==> src/rtl/spartan6_dsp.sv <==
// DSP48A1-style slice: optional D+/-B pre-adder, 18x18 multiplier and 48-bit
// post-adder with X/Z muxes; every stage is a bypassable register with CE and async reset.
module spartan6_dsp #(
    parameter int    SIZE1       = 18,
    parameter int    SIZE2       = 36,
    parameter int    SIZE3       = 48,
    parameter int    A0REG       = 0,
    parameter int    A1REG       = 1,
    parameter int    B0REG       = 0,
    parameter int    B1REG       = 1,
    parameter int    CREG        = 1,
    parameter int    DREG        = 1,
    parameter int    MREG        = 1,
    parameter int    PREG        = 1,
    parameter int    CARRYINREG  = 1,
    parameter int    CARRYOUTREG = 1,
    parameter int    OPMODEREG   = 1,
    parameter string CARRYINSEL  = "OPMODE5",
    parameter string B_INPUT     = "DIRECT",
    parameter string RSTTYPE     = "SYNC"
) (
    input  logic             CLK,
    input  logic             RSTA,
    input  logic             RSTB,
    input  logic             RSTC,
    input  logic             RSTD,
    input  logic             RSTM,
    input  logic             RSTP,
    input  logic             RSTCARRYIN,
    input  logic             RSTOPMODE,
    input  logic             CEA,
    input  logic             CEB,
    input  logic             CEC,
    input  logic             CED,
    input  logic             CEM,
    input  logic             CEP,
    input  logic             CECARRYIN,
    input  logic             CEOPMODE,
    input  logic [SIZE1-1:0] A,
    input  logic [SIZE1-1:0] B,
    input  logic [SIZE1-1:0] D,
    input  logic [SIZE1-1:0] BCIN,
    input  logic [SIZE3-1:0] C,
    input  logic [SIZE3-1:0] PCIN,
    input  logic             CARRYIN,
    input  logic [7:0]       OPMODE,
    output logic [SIZE1-1:0] BCOUT,
    output logic [SIZE2-1:0] M,
    output logic [SIZE3-1:0] P,
    output logic [SIZE3-1:0] PCOUT,
    output logic             CARRYOUT,
    output logic             CARRYOUTF
);

    localparam bit use_bcin     = (B_INPUT == "CASCADE");
    localparam bit use_cin_port = (CARRYINSEL == "CARRYIN");
    localparam int DX           = SIZE3 - 2*SIZE1;   // D bits that fit above A:B in the X concat

    logic [SIZE1-1:0] b_src, a0, b0, a1, b1, b1_in, d_r, preadd;
    logic [SIZE3-1:0] c_r, xmux, zmux, p_r;
    logic [SIZE2-1:0] mult, m_r;
    logic [7:0]       opm;
    logic             cin_src, cyi, co_r;
    logic [SIZE3:0]   addend, post_sum;

    // RSTTYPE is kept for source compatibility; every register resets asynchronously regardless.
    generate
        if (RSTTYPE != "SYNC") begin : g_rsttype_async
        end
    endgenerate

    assign b_src = use_bcin ? BCIN : B;

    generate
        if (A0REG != 0) begin : g_a0
            logic [SIZE1-1:0] q;
            always_ff @(posedge CLK or posedge RSTA)
                if (RSTA)     q <= '0;
                else if (CEA) q <= A;
            assign a0 = q;
        end else begin : g_a0_byp
            assign a0 = A;
        end

        if (B0REG != 0) begin : g_b0
            logic [SIZE1-1:0] q;
            always_ff @(posedge CLK or posedge RSTB)
                if (RSTB)     q <= '0;
                else if (CEB) q <= b_src;
            assign b0 = q;
        end else begin : g_b0_byp
            assign b0 = b_src;
        end

        if (DREG != 0) begin : g_d
            logic [SIZE1-1:0] q;
            always_ff @(posedge CLK or posedge RSTD)
                if (RSTD)     q <= '0;
                else if (CED) q <= D;
            assign d_r = q;
        end else begin : g_d_byp
            assign d_r = D;
        end

        if (CREG != 0) begin : g_c
            logic [SIZE3-1:0] q;
            always_ff @(posedge CLK or posedge RSTC)
                if (RSTC)     q <= '0;
                else if (CEC) q <= C;
            assign c_r = q;
        end else begin : g_c_byp
            assign c_r = C;
        end

        if (OPMODEREG != 0) begin : g_opm
            logic [7:0] q;
            always_ff @(posedge CLK or posedge RSTOPMODE)
                if (RSTOPMODE)     q <= '0;
                else if (CEOPMODE) q <= OPMODE;
            assign opm = q;
        end else begin : g_opm_byp
            assign opm = OPMODE;
        end
    endgenerate

    // Pre-adder result is truncated to the operand width.
    assign preadd = opm[6] ? (d_r - b0) : (d_r + b0);
    assign b1_in  = opm[4] ? preadd : b0;

    generate
        if (A1REG != 0) begin : g_a1
            logic [SIZE1-1:0] q;
            always_ff @(posedge CLK or posedge RSTA)
                if (RSTA)     q <= '0;
                else if (CEA) q <= a0;
            assign a1 = q;
        end else begin : g_a1_byp
            assign a1 = a0;
        end

        if (B1REG != 0) begin : g_b1
            logic [SIZE1-1:0] q;
            always_ff @(posedge CLK or posedge RSTB)
                if (RSTB)     q <= '0;
                else if (CEB) q <= b1_in;
            assign b1 = q;
        end else begin : g_b1_byp
            assign b1 = b1_in;
        end
    endgenerate

    assign mult = SIZE2'(a1) * SIZE2'(b1);

    generate
        if (MREG != 0) begin : g_m
            logic [SIZE2-1:0] q;
            always_ff @(posedge CLK or posedge RSTM)
                if (RSTM)     q <= '0;
                else if (CEM) q <= mult;
            assign m_r = q;
        end else begin : g_m_byp
            assign m_r = mult;
        end
    endgenerate

    assign cin_src = use_cin_port ? CARRYIN : opm[5];

    generate
        if (CARRYINREG != 0) begin : g_cyi
            logic q;
            always_ff @(posedge CLK or posedge RSTCARRYIN)
                if (RSTCARRYIN)     q <= 1'b0;
                else if (CECARRYIN) q <= cin_src;
            assign cyi = q;
        end else begin : g_cyi_byp
            assign cyi = cin_src;
        end
    endgenerate

    always_comb begin
        xmux = '0;
        case (opm[1:0])
            2'd0: xmux = '0;
            2'd1: xmux = {{(SIZE3-SIZE2){1'b0}}, m_r};
            2'd2: xmux = p_r;
            2'd3: xmux = {d_r[DX-1:0], a1, b1};
        endcase
    end

    always_comb begin
        zmux = '0;
        case (opm[3:2])
            2'd0: zmux = '0;
            2'd1: zmux = PCIN;
            2'd2: zmux = p_r;
            2'd3: zmux = c_r;
        endcase
    end

    // 49-bit arithmetic: the top bit is the carry when adding and the borrow when subtracting.
    always_comb begin
        addend   = {1'b0, xmux} + {{SIZE3{1'b0}}, cyi};
        post_sum = opm[7] ? ({1'b0, zmux} - addend) : ({1'b0, zmux} + addend);
    end

    generate
        if (PREG != 0) begin : g_p
            logic [SIZE3-1:0] q;
            always_ff @(posedge CLK or posedge RSTP)
                if (RSTP)     q <= '0;
                else if (CEP) q <= post_sum[SIZE3-1:0];
            assign p_r = q;
        end else begin : g_p_byp
            assign p_r = post_sum[SIZE3-1:0];
        end

        if (CARRYOUTREG != 0) begin : g_co
            logic q;
            always_ff @(posedge CLK or posedge RSTP)
                if (RSTP)     q <= 1'b0;
                else if (CEP) q <= post_sum[SIZE3];
            assign co_r = q;
        end else begin : g_co_byp
            assign co_r = post_sum[SIZE3];
        end
    endgenerate

    assign BCOUT     = b1;
    assign M         = m_r;
    assign P         = p_r;
    assign PCOUT     = p_r;
    assign CARRYOUT  = co_r;
    assign CARRYOUTF = co_r;

endmodule

==> config.mk <==
export PLATFORM = ihp-sg13g2
export DESIGN_NAME = spartan6_dsp
export DESIGN_NICKNAME = d
export VERILOG_FILES = /design/src/rtl/spartan6_dsp.sv
export SDC_FILE = /design/constraint.sdc
export NUM_CORES = 2
export LEC_CHECK = 0
export BUFFER_PORTS_ARGS = -buffer_cell sg13g2_buf_2
export CORE_ASPECT_RATIO = 0.9
export CORE_MARGIN = 20
export CORE_UTILIZATION = 25
export DETAILED_ROUTE_END_ITERATION = 6
export GPL_TIMING_DRIVEN = 0
export PLACE_DENSITY = 0.37
export SLEW_MARGIN = 40
export SYNTH_ARGS = -nofsm -noshare
export SYNTH_HDL_FRONTEND = slang
export SYNTH_SLANG_ARGS = --single-unit
==> constraint.sdc <==
create_clock -name CLK -period 9.56 [get_ports CLK]
set_input_delay 2.39 -clock CLK [delete_from_list [all_inputs] [get_ports CLK]]
set_output_delay 2.39 -clock CLK [all_outputs]
set_load 0.01 [all_outputs]
==> impl_metrics.json <==
{
  "vias_per_cell": 6.23,
  "post_drt_wl_per_cell_um": 38.2,
  "clock-root-buffer": "buf_16",
  "relSlewSlack_pct": 77.0,
  "ys_ff_latch": 196,
  "finalSetupViolCount": 0,
  "syn_avg_cell_area_um2": 12.1,
  "n_tap_cell": 0,
  "clk_pin_slew_ps": 20,
  "fin_skew_ps": 18.6,
  "yosysTopAreaCellShare_pct": 18.1,
  "antenna_found_initial": 3,
  "area_growth_pct": 12.7,
  "finalInstanceArea_um2": 60000,
  "first_pass_iters": 5,
  "whs_ps": 286,
  "yosys-top-cells-count": "620 x nand2_1, 574 x xnor2_1, 353 x o21ai_1, 342 x nor2_1, 338 x buf_1",
  "worstMarginPinSlew_ps": 578,
  "ioPinCount": 346,
  "finalCriticalPeriod_ps": 6840,
  "synth_top_cells_by_area": "dfrbpq_1 18%, xnor2_1 16%, nand2_1 8.5%",
  "synthXorXnorAreaFrac_pct": 20.1,
  "gr-total-overflow": 0,
  "rsz0062_at_grt": "false",
  "initial_core_util_pct": 25.2,
  "synth_compound_area_share_pct": 17.3,
  "core_um2": 211000,
  "post-synth-top-area-cell": "dfrbpq_1",
  "rows": 115,
  "grt_pass1_vias": 32000,
  "yosysMostFrequentCell": "nand2_1",
  "hold_path_class": "flop to flop",
  "die_x_um": 526,
  "cp.required_ps": 9770,
  "h-tree-depth": 5,
  "clkLatencyLatePin_ps": 330,
  "final_util_pct": 28.4,
  "cts-resized-gates": 0,
  "cts_buffer_depth": 3,
  "grt_max_degree": 17,
  "slowest_delay_ps": 310,
  "drt_iter0_markers": 1594,
  "drc": 0,
  "hold_viol_final": 0,
  "critPathLaunchType": "primary input",
  "routed_wl_um": 191000,
  "ant_nets": 0,
  "fin_crit_sh_pct": 71.5,
  "cts_hold_buf": 0,
  "cap_viol_max_count": 0,
  "ys_warn_count": 1,
  "synthSimpleGateAreaFrac_pct": 26.6,
  "die_area_um2": 251000,
  "placed_area_um2": 57700,
  "gp_congestion": 0.532,
  "cts_made_buffers": 49,
  "nNetsFinal": 5184,
  "die_y_um": 478,
  "drive_gt1_share_pct": 10.8,
  "drv_fanout": 1,
  "setup_tns_ps": 0,
  "synth_flop_cell": "dfrbpq_1",
  "worst_setup_path_end_kind": "flop",
  "dpl.hpwl_um": 165000,
  "synth_mux_area_share_pct": 8.22,
  "outcome": "complete, but fails checks",
  "synth_area_um2": 53200,
  "cts.sinks": 196,
  "critPathMaxFanout": 6,
  "synth_cells": 4395,
  "grt_pass1_wl_um": 265000,
  "yosysUniqueCellTypes": 40,
  "crit_arrival_ps": 7040,
  "fmax_mhz": 146,
  "crit_slowest_cell": "nor4_2",
  "synth_comb_area_leader": "simple AND/OR/NAND/NOR gates",
  "vias": 31100,
  "violations": "fanout limit",
  "setup.worst_path.class": "primary input to flop",
  "portBuffers": 314,
  "postCtsSetupRepairBufs": 0,
  "grt_use_total_pct": 9.59,
  "cts_tree": "done",
  "synth_seq_area_share_pct": 18.1,
  "syn-num-nets": 4589,
  "drv_slew": 0,
  "worst_path_most_repeated_cell": "a22oi_1"
}
==> worst max-delay path, delay by kind of cell <==
kind | cells | cell delay, ps
compound gates | 19 | 2890
xor+xnor | 1 | 100
buf+inv | 3 | 420
mux | 1 | 120
simple gates | 7 | 1140
==> registers in the layout (all words and copies together), names as in the netlist <==
register	cells
BCOUT	18
c_r	48
g_opm.q	8
CARRYOUT	1
M	36
P	48
a1	18
d_r	18
cyi	1
==> worst paths after layout <==
path                                              from                end  slack (ps)  depth (start not counted)
worst max-delay path                           PCIN[1]  P[47]$_DFFE_PP0P_        2720                         31
max in group asynchronous                         RSTM  M[31]$_DFFE_PP0P_        5750                          7
min in group asynchronous                   RSTCARRYIN    cyi$_DFFE_PP0P_        2260                          2
worst max register to register    BCOUT[4]$_DFFE_PP0P_  M[33]$_DFFE_PP0P_        3510                         37
worst min register to register  g_opm.q[5]$_DFFE_PP0P_    cyi$_DFFE_PP0P_         290                          2
worst min-delay path            g_opm.q[5]$_DFFE_PP0P_    cyi$_DFFE_PP0P_         290                          2
==> layout by cell type, fill, tap and decap left out, types with 20 or more instances in the layout <==
cell,count
a21o_1,83
a21oi_1,275
a221oi_1,47
a22oi_1,159
and2_1,132
and3_1,21
buf_1,568
buf_16,51
buf_2,404
buf_4,38
buf_8,22
dfrbpq_1,196
inv_1,132
mux2_1,241
nand2_1,620
nand2b_1,74
nand3_1,90
nand4_1,71
nor2_1,342
nor2b_1,57
nor3_1,59
nor4_1,20
o21ai_1,353
or2_1,109
or3_1,27
xnor2_1,574
xor2_1,163
==> stage by stage <==
| stage | worst slack, ps | instances |
|---|---|---|
| finish | 2720 | 4993 |
| global route | 2370 | 4992 |
| CTS | 2850 | 4992 |
| detailed placement | 2430 | 4939 |
| global placement | 2340 | 4709 |
| floorplan | 3720 | 4395 |
==> routing by layer <==
layer	vias to the layer above	wire, µm	share of wire (%)	track usage, %
Metal2	14600	91500	48	20.9
Metal4	14	4140	2.2	0.181
Metal1	15900	-	-	-
Metal5	-	134	0.070	0
Metal3	489	94700	50	17.5
==> cells by family (layout without fill, tap and decap cells) <==
| family | Yosys count | in the layout |
|---|---|---|
| simple gates | 1681 | 1681 |
| compound gates | 921 | 921 |
| flops | 196 | 196 |
| mux | 241 | 241 |
| buf+inv | 619 | 1216 |
| xor+xnor | 737 | 737 |
| other cells | 0 | 1 |
==> layout make-up <==
class / count / area [µm²]
antenna: 1 / 5.44
buffer: 490 / 4430
clock buffer: 49 / 2220
clock inverter: 4 / 21.8
fill: 14900 / 151000
inverter: 129 / 704
multi-input combinational: 3580 / 38500
sequential: 196 / 9600
timing repair buffer: 544 / 4520
Power is not shown: default switching activity piles up to over one toggle a cycle in this logic, so the estimate is an artifact.
